===== src/rtl/comparator_pkg.sv =====
// Shared definitions for the serial magnitude comparator.
//   state_t : two-state sequencer encoding (IDLE, RUN)
//   RES_*   : result codes in {L,E,G} bit order
package comparator_pkg;

  typedef enum logic {
    IDLE = 1'b0,
    RUN  = 1'b1
  } state_t;

  localparam logic [2:0] RES_NONE = 3'b000;
  localparam logic [2:0] RES_L    = 3'b100;
  localparam logic [2:0] RES_E    = 3'b010;
  localparam logic [2:0] RES_G    = 3'b001;

endpackage


===== src/rtl/comparator_digit.sv =====
// Combinational DIGIT-bit magnitude compare with an optional MSB flip.
//   x, y       : digits to compare (unsigned weight)
//   invert_msb : flip the MSB of both digits (two's complement -> offset binary)
//   lt, eq, gt : exactly one is asserted
module comparator_digit #(
  parameter int DIGIT = 1
) (
  input  logic [DIGIT-1:0] x,
  input  logic [DIGIT-1:0] y,
  input  logic             invert_msb,
  output logic             lt,
  output logic             eq,
  output logic             gt
);

  logic [DIGIT-1:0] xm;
  logic [DIGIT-1:0] ym;

  // NOTE: every always_comb output is given a default first, so no path can
  // leave a variable unassigned and infer a latch.
  always_comb begin
    xm            = x;
    ym            = y;
    xm[DIGIT-1]   = x[DIGIT-1] ^ invert_msb;
    ym[DIGIT-1]   = y[DIGIT-1] ^ invert_msb;
  end

  assign lt = (xm <  ym);
  assign eq = (xm == ym);
  assign gt = (xm >  ym);

endmodule


===== src/rtl/comparator_nbit_serial.sv =====
// Registered serial magnitude comparator, MSB-first, DIGIT bits per cycle,
// with early termination at the first differing digit.
//   clk, rst    : clock, synchronous active-high reset
//   start       : request a compare (sampled only while idle)
//   signed_mode : 0 = unsigned, 1 = two's complement (latched with start)
//   a, b        : operands (latched with start)
//   busy        : high while a compare is running
//   done        : one-cycle pulse when L/E/G become valid
//   L, E, G     : a < b, a == b, a > b; held until the next accepted start
module comparator_nbit_serial
  import comparator_pkg::*;
#(
  parameter int WIDTH = 8,
  parameter int DIGIT = 1
) (
  input  logic             clk,
  input  logic             rst,
  input  logic             start,
  input  logic             signed_mode,
  input  logic [WIDTH-1:0] a,
  input  logic [WIDTH-1:0] b,
  output logic             busy,
  output logic             done,
  output logic             L,
  output logic             E,
  output logic             G
);

  localparam int NDIG = WIDTH / DIGIT;
  localparam int CW   = (NDIG > 1) ? $clog2(NDIG) : 1;
  localparam logic [CW-1:0] LAST = CW'(NDIG - 1);

  if (WIDTH < 1 || DIGIT < 1 || DIGIT > WIDTH || (WIDTH % DIGIT) != 0) begin : g_bad_params
    $error("comparator_nbit_serial: WIDTH must be a positive multiple of DIGIT");
  end

  state_t           state;
  state_t           state_next;
  logic [CW-1:0]    cnt;
  logic [WIDTH-1:0] sh_a;
  logic [WIDTH-1:0] sh_b;
  logic             smode;
  logic [2:0]       res;
  logic             done_q;
  logic             finish;
  logic [2:0]       res_digit;
  logic             d_lt;
  logic             d_eq;
  logic             d_gt;

  // Offset-binary only applies to the sign digit, i.e. digit 0.
  comparator_digit #(.DIGIT(DIGIT)) u_digit (
    .x          (sh_a[WIDTH-1 -: DIGIT]),
    .y          (sh_b[WIDTH-1 -: DIGIT]),
    .invert_msb (smode && (cnt == '0)),
    .lt         (d_lt),
    .eq         (d_eq),
    .gt         (d_gt)
  );

  assign res_digit = d_lt ? RES_L : (d_gt ? RES_G : RES_E);

  always_comb begin
    state_next = state;
    finish     = 1'b0;
    case (state)
      IDLE: if (start) state_next = RUN;
      RUN: begin
        if (!d_eq || cnt == LAST) begin
          state_next = IDLE;
          finish     = 1'b1;
        end
      end
      default: state_next = IDLE;
    endcase
  end

  // NOTE: sequential state uses non-blocking assignments so every register
  // samples the pre-edge values, independent of statement order.
  always_ff @(posedge clk) begin
    if (rst) begin
      state  <= IDLE;
      cnt    <= '0;
      sh_a   <= '0;
      sh_b   <= '0;
      smode  <= 1'b0;
      res    <= RES_NONE;
      done_q <= 1'b0;
    end else begin
      state  <= state_next;
      done_q <= finish;
      case (state)
        IDLE: begin
          if (start) begin
            sh_a  <= a;
            sh_b  <= b;
            smode <= signed_mode;
            cnt   <= '0;
            res   <= RES_NONE;
          end
        end
        RUN: begin
          if (finish) begin
            res <= res_digit;
          end else begin
            sh_a <= sh_a << DIGIT;
            sh_b <= sh_b << DIGIT;
            cnt  <= cnt + CW'(1);
          end
        end
        default: ;
      endcase
    end
  end

  assign busy      = (state == RUN);
  assign done      = done_q;
  assign {L, E, G} = res;

endmodule


===== config.mk =====
export PLATFORM = asap7
export DESIGN_NAME = comparator_nbit_serial
export DESIGN_NICKNAME = d
export VERILOG_FILES = /design/src/rtl/comparator_pkg.sv /design/src/rtl/comparator_digit.sv /design/src/rtl/comparator_nbit_serial.sv
export SDC_FILE = /design/constraint.sdc
export NUM_CORES = 1
export LEC_CHECK = 0
export BUFFER_PORTS_ARGS = -buffer_cell BUFx2_ASAP7_75t_R
export CORE_ASPECT_RATIO = 1.75
export CORE_UTILIZATION = 50
export CORNER = WC
export CTS_CLUSTER_SIZE = 25
export DETAILED_ROUTE_END_ITERATION = 10
export HOLD_SLACK_MARGIN = 2.0
export PLACE_DENSITY = 0.76
export SYNTH_ARGS = -nofsm -noshare
export SYNTH_HDL_FRONTEND = slang
export SYNTH_SLANG_ARGS = --single-unit

===== constraint.sdc =====
# times in ps, capacitances in fF
create_clock -name clk -period 355 [get_ports clk]
set_input_delay 71 -clock clk [delete_from_list [all_inputs] [get_ports clk]]
set_output_delay 71 -clock clk [all_outputs]
set_load 5 [all_outputs]

==> flow_results.org, run 1 <==
** Floorplanning
- Die ar. :: 68.4 µm²
- The initial utilization of the core area, before any placement, comes to 51.3%.
- The floorplan step defined a core boundary enclosing 37.6 µm².
- Number of ports placed on the die boundary :: 25
- Std cell rows :: 30
- In this run the vertical extent of the chip is 10.2 µm.
- From left edge to right edge, the die measures 6.70 µm.

** Global routing
- Grt ovf :: 0
- Global router's overall resource usage :: 6.27%
- First-pass GRT wire length :: 542 µm
- The number of global-route vias before repair came to 1369.
- Entering global routing, the biggest net connects 34 pins.

** Power
- Leakage component of the power :: 233 nW
- Register share of total power :: 49.2%
- The worst-case IR drop observed on VDD is 0.00249 V.
- Net switching is 29.5% of the power.
- Internal power comes to 0.000115 W.
- Clock network fraction of design power :: 22.1%
- In this run, the combinational gates consume 28.7% of the power.
- In this run the power spent charging and discharging nets is 0.0000481 W.
- For this design the ratio of total power to cell area is 7180 nW/µm².

** STA
- Final number of max-transition violations :: 0
- Setup violations remaining at the end of the flow were counted as 0.
- Worst slew slack as a fraction of its limit :: 70.2%
- Clock skew on the completed layout was measured at 8.27 ps.
- In the final timing run, aggregate negative setup slack is 0 ps.
- Maximum frequency from static timing analysis :: 2890 MHz
- Portion of the clock cycle consumed by the worst path in the final layout :: 97.6%
- The worst path in the final design needs a cycle of 347 ps, including I/O delays and setup.
- Setup repair after global routing could not meet its margin everywhere.
- At the pin with the least slew margin, the transition time is 95.2 ps.
- Final Hold Violating Endpoints :: 0

** Logic synthesis
- Count of different cell masters after synthesis :: 30
- Avg Synthesized Cell Area :: 0.143 µm²
- The share of the Yosys chip area taken by registers is 37.8%.
- In this run the cell area of the synthesized design comes to 19.3 µm².
- Net Count, Synth :: 155
- In the synthesized netlist, the number of instances is 135.
- Yosys warns :: 1
- Synthesis inferred 25 register bits.

** Worst setup path
- The worst setup path is launched from a register.
- By startpoint and endpoint, the worst setup path is classified as register to register.
- Endpoint required time on the critical path :: 408 ps
- Maximum fanout along the worst path :: 33
- STA puts the critical path data arrival time at 400 ps.
- The signal on the critical path passes through BUFx5 > OR4x2 > OA21x2 > NOR2x1.
- In this design, the largest share of critical-path delay is due to flip-flops.
- CP max-delay cell :: DFFHQNx2_ASAP7_75t_R
- STA classifies the critical path endpoint as a register.
- Number of buffers and inverters on the critical path :: 1
- Delay of the slowest critical-path stage :: 120 ps

** Cells and area
- Most common cell after layout, fill and taps aside :: BUFx2_ASAP7_75t_R
- Cells fill 60.3% of the core in the end.
- Antenna cells :: 0
- Leaving out fill and tap cells, the most frequent cells in the layout are 36 x BUFx2_ASAP7_75t_R, 24 x DFFHQNx1_ASAP7_75t_R, 18 x NAND2x1_ASAP7_75t_R.
- Total Nets Final :: 182
- Proportion of layout cells with a drive suffix above 1 :: 45.3%
- Area Growth Syn to Fin :: 17.6%
- Post-Layout Cell Count :: 221

** Clock tree
- CTS Buf Count :: 3
- Clock tree synthesis selected as its root buffer the cell BUFx2_ASAP7_75t_R.
- Clock sink count :: 25
- At the later pin of the worst-skew pair, clock insertion delay measures 75 ps.
- CTS clock-pin slew for the worst setup and hold paths :: 68 ps
- CTS Hold Bufs :: 0
- Worst-case clock buffer depth :: 2
- TritonCTS built the clock tree.
- CTS H-tree depth :: 1

** Route
- M2 Wirelength :: 107 µm
- Number of vias in the routed layout :: 1295
- Top routing layer in use :: M5
- Routed wire length :: 323 µm
- The pre-antenna-repair detailed-routing pass consisted of 2 iterations.
- The detail route stage leaves a number of antenna-violating nets equal to 0.
- After detailed routing, the number of vias per cell comes to 5.86.
- Iteration-0 DRC Markers :: 13
- Detailed routing placed a total of 180 µm of wire on M3.
- M4 wirelength from detailed routing :: 19 µm
- Routed wire per std cell :: 1.46 µm
- In the routed design, unresolved DRC markers number 0.

** Placement
- Summed over all nets, the half-perimeter wirelength after detailed placement is 242 µm.
- Count of input and output buffers :: 24
- In this run, placement finished with an instance count of 213.
- At the end of routability-driven placement, the weighted congestion stood at 0.486.

** Job
- Max cap viols :: 0

** Status
- Outcome :: finished clean

** Hold path
- HP Class :: input port to register
-- power groups by stage --
| stage | Clock (W) | Combinational (W) | Sequential, W |
|---|---|---|---|
| after floorplan | 0 | 0.0000410 | 0.0000832 |
| after global placement | 0 | 0.0000448 | 0.0000828 |
| after global routing | 0.0000382 | 0.0000491 | 0.0000806 |
| after CTS | 0.0000365 | 0.0000458 | 0.0000802 |
| after detailed placement | 0 | 0.0000451 | 0.0000829 |
| final | 0.0000360 | 0.0000468 | 0.0000801 |
-- flip-flops by register name, summed over array words and instances (netlist names) --
register / cells
sh_a: 8
busy: 1
cnt: 3
res: 3
done: 1
smode: 1
sh_b: 8
-- worst reg2reg max path: cells and delay by family (launching register included) --
kind | cells | stage delay, ps
flip-flops | 1 | 120
AND/OR/NAND/NOR | 2 | 102
buffers and inverters | 1 | 72
AO/OA/AOI/OAI | 1 | 31
-- stage by stage --
stage	instance area [µm²]	power [W]	setup WS [ps]	hold WS, ps
6_report	22.7	0.000163	8.48	21.4
5_1_grt	22.7	0.000168	-2.61	16.2
4_1_cts	22.5	0.000162	0.274	20.2
3_5_place_dp	22.0	0.000128	23.0	78.2
3_3_place_gp	22.0	0.000128	25.3	76.3
2_1_floorplan	19.3	0.000124	-2.08	74.3
-- synth_stat cells --
master	n	area, µm²
NOR2x1_ASAP7_75t_R	3	0.262
NAND2x1_ASAP7_75t_R	18	1.57
BUFx4f_ASAP7_75t_R	2	0.233
OR3x2_ASAP7_75t_R	1	0.102
AND4x2_ASAP7_75t_R	1	0.117
OR2x2_ASAP7_75t_R	3	0.262
BUFx6f_ASAP7_75t_R	2	0.292
OAI22x1_ASAP7_75t_R	3	0.437
NAND3x1_ASAP7_75t_R	1	0.160
OR4x2_ASAP7_75t_R	1	0.117
AO21x1_ASAP7_75t_R	2	0.175
AOI21x1_ASAP7_75t_R	1	0.117
AO31x2_ASAP7_75t_R	1	0.233
BUFx4_ASAP7_75t_R	1	0.102
AND2x6_ASAP7_75t_R	2	0.350
OR3x1_ASAP7_75t_R	3	0.262
DFFHQNx1_ASAP7_75t_R	25	7.29
BUFx2_ASAP7_75t_R	7	0.510
AND3x1_ASAP7_75t_R	1	0.0875
OA211x2_ASAP7_75t_R	16	1.87
AOI211x1_ASAP7_75t_R	14	2.45
OR5x1_ASAP7_75t_R	2	0.233
XOR2x2_ASAP7_75t_R	1	0.160
AND2x2_ASAP7_75t_R	1	0.0875
BUFx12f_ASAP7_75t_R	1	0.262
XNOR2x2_ASAP7_75t_R	1	0.160
INVx1_ASAP7_75t_R	13	0.569
AO32x1_ASAP7_75t_R	3	0.350
INVx2_ASAP7_75t_R	1	0.0583
OA21x2_ASAP7_75t_R	4	0.408
-- routing by layer --
layer / GRT usage (%) / vias to the layer above
M2: 10.9 / 697
M4: 1.84 / 17
M6: 0 / 0
M1: - / 529
M3: 14.6 / 52
M5: 2.74 / 0
M7: 0 / -
-- layout make-up --
class / count / area [µm²]
tap: 60 / 1.75
multi-input combinational: 83 / 9.97
clock buffer: 4 / 0.423
timing repair buffer: 35 / 2.61
fill: 195 / 14.9
sequential: 25 / 7.30
inverter: 14 / 0.627
-- kinds of logic after synthesis --
group	after synthesis	synth area share, %
xor gates and xnor gates	2	1.66
AOI/OAI and AO/OA	44	31.3
and+or+nand+nor	37	18.7
DFF	25	37.8
buffers and inverters	27	10.5
-- final timing paths --
check | startpoint | to | slack [ps] | depth (start not counted)
max | busy | cnt[2] | 8 | 4
min reg2reg | res[2] | res[2] | 76 | 1
max reg2reg | busy | cnt[2] | 8 | 4
min | a[0] | sh_a[0] | 21 | 2
-- timing repair --
item,CTS,global route
resized for setup,0,1
endpoints found under the setup margin,1,10
setup buffers,1,3
endpoints found under the hold margin,0,0
pin swaps,0,1
Power figures use the tool's default switching activity.
==> inputs of run 2 (changes only) <==
CORE_UTILIZATION = 41   (was 50)
PLACE_DENSITY = not set   (was 0.76)
==> run 2 against run 1 <==
Power increased by 7.6%. First-iteration DRC count rose to 4.2 times the previous value. Via count decreased by 0.77%. Clock power increased by 38%. Critical path depth fell by 2. Sequential power about the same. Sequential share of layout area down 0.16 points. Global-route usage is 0.84 points lower. Register-to-register slack hardly changed. Wire length rose by 2.5%. Maximum frequency is 1.1% lower. Design area rose by 0.51%.
==> flow_results.org, run 2 (synthesis results as in run 1) <==
** Status
- The flow ran to the end, and the final reports show no timing, DRC or antenna violations.

** Cells and area
- For this run, the share of the core covered by cells in the final layout is 49.9%.
- Proportion of layout cells with a drive suffix above 1 :: 43.9%
- Final non-filler cell area :: 22.8 µm²
- Total Nets Final :: 178
- For this run, the number of standard cells in the final layout without fillers is 223.
- Most used cells in the layout excluding fill and tap cells :: 32 x BUFx2_ASAP7_75t_R, 24 x DFFHQNx1_ASAP7_75t_R, 18 x NAND2x1_ASAP7_75t_R
- Area of the multi-input gates :: 9.97 µm²
- The largest registers in the layout are sh_a (8), sh_b (8).
- The repair_antennas step left the layout with diodes totalling 0.
- The sequential cells in the finished layout cover a total of 7.30 µm².
- Relative to the synthesized area, the layout overhead comes to 18.2%.
- Fill cell count :: 245
- Most common cell after layout, fill and taps aside :: BUFx2_ASAP7_75t_R

** Worst setup path
- Endpoint required time on the critical path :: 284 ps
- In this design, the stage delay of the slowest critical-path cell is 122 ps.
- The critical path contains buffers and inverters numbering 2 combined.
- For the worst setup path, the data arrival time is 279 ps.
- Cell Chain, Critical Path :: INVx2 > BUFx3
- Count of cell instances traversed by the critical path :: 2
- Startpoint types :: register
- The critical path ends at busy.
- The most critical setup path has its startpoint at busy.
- In this run the critical register-to-register path is launched from busy.
- The setup check on the worst reg-to-reg path leaves a slack of 10 ps.
- Maximum fanout along the worst path :: 5
- On the critical path, the stage with the largest delay is an instance of DFFHQNx2_ASAP7_75t_R.
- Endpoint of the worst register-to-register path :: sh_a[3]
- Critical Path End Type :: primary output
- On the critical path the largest part of the delay comes from flip-flops.
- Crit path kind :: register to primary output
- Measured in cells, the most critical reg-to-reg path has a length of 4.

** STA
- The final count of hold timing violations is 0.
- Final number of max-transition violations :: 0
- Timing would allow up to 2850 MHz.
- On the final layout, the worst clock skew is 8.19 ps.
- Transition time at the pin with the least slew margin :: 89.4 ps
- Minimum clock period :: 350 ps
- Setup repair after global routing could not meet its margin everywhere.
- Worst slew slack as a fraction of its limit :: 72.1%
- Worst setup slack after layout :: 4.57 ps
- Number of endpoints failing setup at the final stage :: 0
- Portion of the clock cycle consumed by the worst path in the final layout :: 98.7%

** Route
- For this run, the detailed router's first-pass iteration total came to 2.
- Detail Route M3 WL :: 161 µm
- For this block, the via count after detailed routing is 1285.
- Iteration-0 DRC Markers :: 54
- Post-detailed-route via-to-cell ratio :: 5.76
- M4 wirelength from detailed routing :: 26 µm
- Dividing the detail-routed wire length by the instance count gives 1.48 µm.
- In the final routing, the length of wire on M2 measures 130 µm.
- Routed wire length :: 331 µm
- Remaining design rule violation count :: 0
- Residual antenna-violating net count after detailed routing :: 0

** Clock tree
- The tree built by TritonCTS fans out to 25 sinks.
- TritonCTS clock tree :: built
- CTS Buf Count :: 3
- CTS root buf :: BUFx2_ASAP7_75t_R
- The clock passes through at most 2 buffers.
- After clock tree synthesis, the clock-pin slew on the worst setup and hold paths is 70 ps.
- The clock reaches the later pin of the worst-skew pair after 76 ps.
- Number of setup buffers added after CTS :: 0
- In this run the number of H-tree levels came out at 1.

** Power
- In this run the power density over the cells is 7690 nW/µm².
- Register share of total power :: 45.7%
- Overall power of the completed layout :: 0.000175 W
- For this design the static power due to leakage is 235 nW.
- Across the VDD grid, the largest voltage drop is 0.00346 V.
- Combinational power share :: 26.1%
- Clock network fraction of design power :: 28.3%
- In this run switching power makes up 27.8% of total power.
- Internal Power :: 0.000126 W
- Net switching power of the design :: 0.0000488 W

** Placement
- At the end of routability-driven placement, the weighted congestion stood at 0.505.
- Placed instance area :: 22.1 µm²
- Post-DP HPWL :: 246 µm
- In this run the tool buffered the top-level ports with 24 buffer cells.
- Worst slack, placed :: 22.6 ps
- Counting tap cells, the placed design contains a total of 219 instances.

** Global routing
- The first global-routing pass estimated 558 µm of wire.
- Pin count of the biggest net entering global routing :: 34
- Global routing used 5.43% of the available tracks.
- Grt ovf :: 0
- Via count of the first global-routing pass :: 1292

** Job
- Max-cap violations in this run came to 0.

** Floorplanning
- After floorplanning, the core was sized to cover 45.7 µm².
- Initial core utilization :: 42.2%
- Std cell rows :: 33
- The floorplan step set the die height to 11.1 µm.
- Die ar. :: 79.5 µm²
- Measured along the x axis, the die boundary spans 7.18 µm.
- Number of ports placed on the die boundary :: 25

** Hold path
- The tightest min-delay check is of the input port to register type.
## run 2: cell type report
class                           instances  area share [%]
Multi-Input combinational cell         83            43.7
Tap cell                               66            8.44
Sequential cell                        25            32.0
Clock buffer                            4            2.88
Inverter                               14            2.75
Timing Repair Buffer                   31            10.2
## run 2: worst min-delay path by stage
stage	from	end	slack (ps)	cells past startpoint
global route	a[0]	sh_a[0]	16	2
CTS	a[0]	sh_a[0]	19	2
finish	a[0]	sh_a[0]	20	2
floorplan	res[0]	res[0]	74	1
detailed placement	res[2]	res[2]	77	1
global placement	res[0]	res[0]	77	1
## run 2: power groups by stage
stage	logic [W]	registers (W)	clock network, W
after global placement	0.0000452	0.0000827	0
after floorplan	0.0000410	0.0000832	0
after detailed placement	0.0000456	0.0000829	0
final	0.0000457	0.0000801	0.0000496
after global routing	0.0000479	0.0000807	0.0000523
after CTS	0.0000460	0.0000802	0.0000501
## run 2: stage by stage
stage	TNS [ps]	hold WS, ps
2_1_floorplan	-14.6	74.3
3_3_place_gp	0	77.3
3_5_place_dp	0	76.9
4_1_cts	0	19.2
5_1_grt	-10.1	15.7
6_report	0	20.1
## run 2: repair_timing
| action | in CTS | in global routing |
|---|---|---|
| hold buffers | 0 | 0 |
| pin swaps | 0 | 1 |
| endpoints found under the setup margin | 1 | 4 |
| gates resized for setup | 1 | 0 |
## run 2: layer usage
metal	track usage, %	vias up	part of all wire (%)
M1	-	521	-
M2	11.7	698	39
M3	10.4	54	49
M4	1.98	12	7.9
M5	2.57	0	3.9
M6	0	0	0
M7	0	-	0
## run 2: worst reg2reg max path, stage delays in order, from the launching register on
cell and delay, ps:
DFFHQNx2_ASAP7_75t_R 122, AND2x6_ASAP7_75t_R 53, AO31x2_ASAP7_75t_R 55, OA211x2_ASAP7_75t_R 70, AOI211x1_ASAP7_75t_R 22
==> inputs of run 3 (changes only) <==
ABC_AREA = 1   (was not set)
==> run 3 against run 2 <==
The run now ends with setup timing unresolved. Design area grew 25%. Largest cell class unchanged. Critical path depth grew 6. Area after synthesis grew 16%. Count of clock-buffer cells in the layout is the same. Synthesized cell count grew 36%. Sequential share of layout area shrank 6.4 points. Sequential power grew 2%. Cell count grew 33%.
==> flow_results.org, run 3 <==
** Logic synthesis
- Synthesis inferred 25 register bits.
- Of the post-synthesis cell area, the dominant cell type holds 32.7%.
- Summing every instance area after synthesis gives 22.3 µm².
- Most common library cells after synthesis :: 40 x NOR2x1_ASAP7_75t_R, 25 x DFFHQNx1_ASAP7_75t_R, 24 x INVx1_ASAP7_75t_R, 18 x OAI21x1_ASAP7_75t_R, 16 x AO21x1_ASAP7_75t_R
- Synth async-reset ratio :: 0%
- Count of different cell masters after synthesis :: 21
- For this run, the register share of the synthesized area comes to 32.7%.
- Top-count cell post-synth :: NOR2x1_ASAP7_75t_R
- For this run, the number of Yosys warnings is 1.
- Sorting the synthesized cells by area gives the leading types as DFFHQNx1_ASAP7_75t_R 33%, NOR2x1_ASAP7_75t_R 16%, OAI21x1_ASAP7_75t_R 9.4%, NOR2x2_ASAP7_75t_R 7.2%, AO21x1_ASAP7_75t_R 6.3%.
- Top FF cell, synth :: DFFHQNx1_ASAP7_75t_R
- Avg Synthesized Cell Area :: 0.122 µm²
- Counting every net in the synthesized netlist gives 203.
- Cell type with the highest aggregate area in the netlist :: DFFHQNx1_ASAP7_75t_R
- Synthesis handed over a netlist of 183 instances.

** Floorplanning
- Number of ports placed on the die boundary :: 25
- Die ar. :: 89.1 µm²
- The core region is 52.1 µm².
- Initial core utilization :: 42.9%
- The die is 7.58 µm wide.
- Die extent in y :: 11.8 µm
- Std cell rows :: 35

** Power
- Leakage component of the power :: 320 nW
- Maximum vdd ir drop :: 0.00295 V
- PwrDens :: 6800 nW/µm²
- Overall power of the completed layout :: 0.000194 W

** Clock tree
- In this run, post-CTS hold repair placed 0 buffers.
- Clock sink count :: 25
- CTS root buf :: BUFx2_ASAP7_75t_R
- Worst-case clock buffer depth :: 2
- CTS H-tree depth :: 1
- CTS clock-pin slew for the worst setup and hold paths :: 70 ps
- TritonCTS clock tree :: built
- CTS Buf Count :: 3
- Clock latency of the later-clocked register in the worst-skew pair :: 76 ps

** Placement
- Worst slack, placed :: 12.2 ps
- Post-DP HPWL :: 282 µm
- Routability congestion estimate :: 0.483
- Buffers placed on the I/O ports in this run total 24.
- Counting tap cells, the placed design contains a total of 285 instances.

** Global routing
- Entering global routing, the biggest net connects 24 pins.
- For this run the aggregate overflow at the end of global routing stands at 0.
- First-pass GRT wire length :: 611 µm
- The number of global-route vias before repair is 1483.
- Global router's overall resource usage :: 5.15%

** Route
- Iteration-0 DRC Markers :: 18
- Residual antenna-violating net count after detailed routing :: 0
- Number of vias in the routed layout :: 1515
- Post-detailed-route via-to-cell ratio :: 5.10
- Dividing the detail-routed wire length by the instance count gives 1.24 µm.
- After detailed routing, the total wire length is 369 µm.
- Remaining design rule violation count :: 0
- Number of search-and-repair iterations in the first detailed-routing pass :: 2

** Status
- The flow ran to the end, but the final reports show violations.
- The final reports fail on setup timing.

** STA
- Across all hold checks on the routed design, the worst slack comes to 19.2 ps.
- Final number of max-transition violations :: 0
- Maximum frequency from static timing analysis :: 2770 MHz
- Minimum clock period :: 360 ps
- Worst setup slack after layout :: -5.38 ps
- Final Hold Violating Endpoints :: 0
- After layout, the worst path uses 102% of the clock period.
- Setup repair after global routing could not meet its margin everywhere.
- Setup violations remaining at the end of the flow were counted as 8.
- At the pin with the least slew margin, the transition time is 111 ps.
- Worst slew slack as a fraction of its limit :: 65.5%
- Final setup skew :: 8.07 ps
- Final setup TNS :: -22.7 ps

** Worst setup path
- CP max-delay cell :: DFFHQNx1_ASAP7_75t_R
- Delay of the slowest critical-path stage :: 106 ps
- By startpoint and endpoint, the worst setup path is classified as register to register.
- At the worst endpoint, the arrival time is 415 ps.
- Logic depth of the worst register-to-register path :: 8
- Maximum fanout along the worst path :: 6
- Traced cell by cell, the critical path runs through NOR2x2 > NAND2x2 > INVx2 > OAI21x1 > BUFx6f > BUFx12f > OAI21x1 > NOR2x2.
- Register-to-Register Setup Slack :: -5 ps
- The worst setup path is captured at a register.
- STA puts the critical path data required time at 410 ps.
- The worst setup path is launched from a register.

** Cells and area
- Most used cells in the layout excluding fill and tap cells :: 39 x NOR2x1_ASAP7_75t_R, 39 x BUFx2_ASAP7_75t_R, 24 x DFFHQNx1_ASAP7_75t_R
- Counting the fill cells in the layout gives 284.
- Proportion of layout cells with a drive suffix above 1 :: 34.8%
- Antenna cells :: 0
- Registers take 7.30 µm².
- Largest registers in the final layout :: sh_a (8), sh_b (8)
- Relative to the synthesized area, the layout overhead comes to 27.6%.
- Once layout is complete, the cells apart from fillers number 297.
- Area of the multi-input gates :: 13.3 µm²
- Total Nets Final :: 248

** Hold path
- Counting instances, the worst hold path has a depth of 3.
- The worst hold path belongs to the class input port to register.

** Job
- Across the run, the number of max-cap violations was 0.
## run 3: changes by cell type after synthesis, sizes merged, moves of 7 or more
cell    previous run  this run
INV               14        27
NOR2               3        51
AOI21              1         8
OA211             16         0
AOI211            14         0
AO21               2        16
NAND2             18        11
OAI21              0        18
## run 3: final timing paths
check | from | endpoint
worst max-delay path | cnt[0] | sh_b[5]
worst min-delay path | a[0] | sh_a[0]
worst max register to register | cnt[0] | sh_b[5]
worst min register to register | sh_b[0] | sh_b[0]
## run 3: repair_timing
item | CTS | global route
gates cloned | 0 | 3
hold endpoints to repair | 0 | 0
gates resized for setup | 5 | 13
pin swaps | 0 | 6
endpoints found under the setup margin | 1 | 18
setup buffers | 1 | 5
## run 3: power by group
| group | leakage (nW) | total [W] | switching [W] | internal, W |
|---|---|---|---|---|
| clock | 7.07 | 0.0000367 | 0.0000206 | 0.0000162 |
| sequential | 69.4 | 0.0000814 | 0.00000494 | 0.0000764 |
| combinational | 244 | 0.0000754 | 0.0000432 | 0.0000319 |
| total | 320 | 0.000194 | 0.0000687 | 0.000124 |
## run 3: kinds of logic (layout without fill, tap and decap cells)
logic type      Yosys count  after routing  share of synthesized area, %
compound gates           44             44                          20.8
xor+xnor                  1              1                         0.718
buf+inv                  34             78                          8.82
flops                    25             25                          32.7
simple gates             79             79                          37.0
## run 3: cell type report
| class | count | area share, % |
|---|---|---|
| multi-input combinational | 124 | 46.7 |
| timing repair buffer | 45 | 14.0 |
| inverter | 27 | 4.51 |
| clock buffer | 4 | 1.48 |
| timing repair inverter | 2 | 0.461 |
| sequential | 25 | 25.7 |
| tap | 70 | 7.17 |
## run 3: per-stage QoR
step                utilization, %  area (µm²)
floorplan                        -        22.5
CTS                           52.5        27.3
finish                        54.7        28.5
global route                  54.7        28.5
detailed placement            51.3        26.7
global placement              51.3        26.7
## run 3: critical path: cells and delay by family (launching register included)
kind	cells	cell delay, ps
and+or+nand+nor	3	67
buffers and inverters	3	90
DFF	1	106
AOI/OAI and AO/OA	2	74
## run 3: metal layers
layer / track usage (%) / up-vias / wire [µm]
M7: 0 / - / 0
M4: 1.38 / 13 / 21
M2: 10.0 / 798 / 133
M1: - / 656 / -
M6: 0 / 0 / 0
M5: 1.89 / 0 / 16
M3: 11.5 / 48 / 196
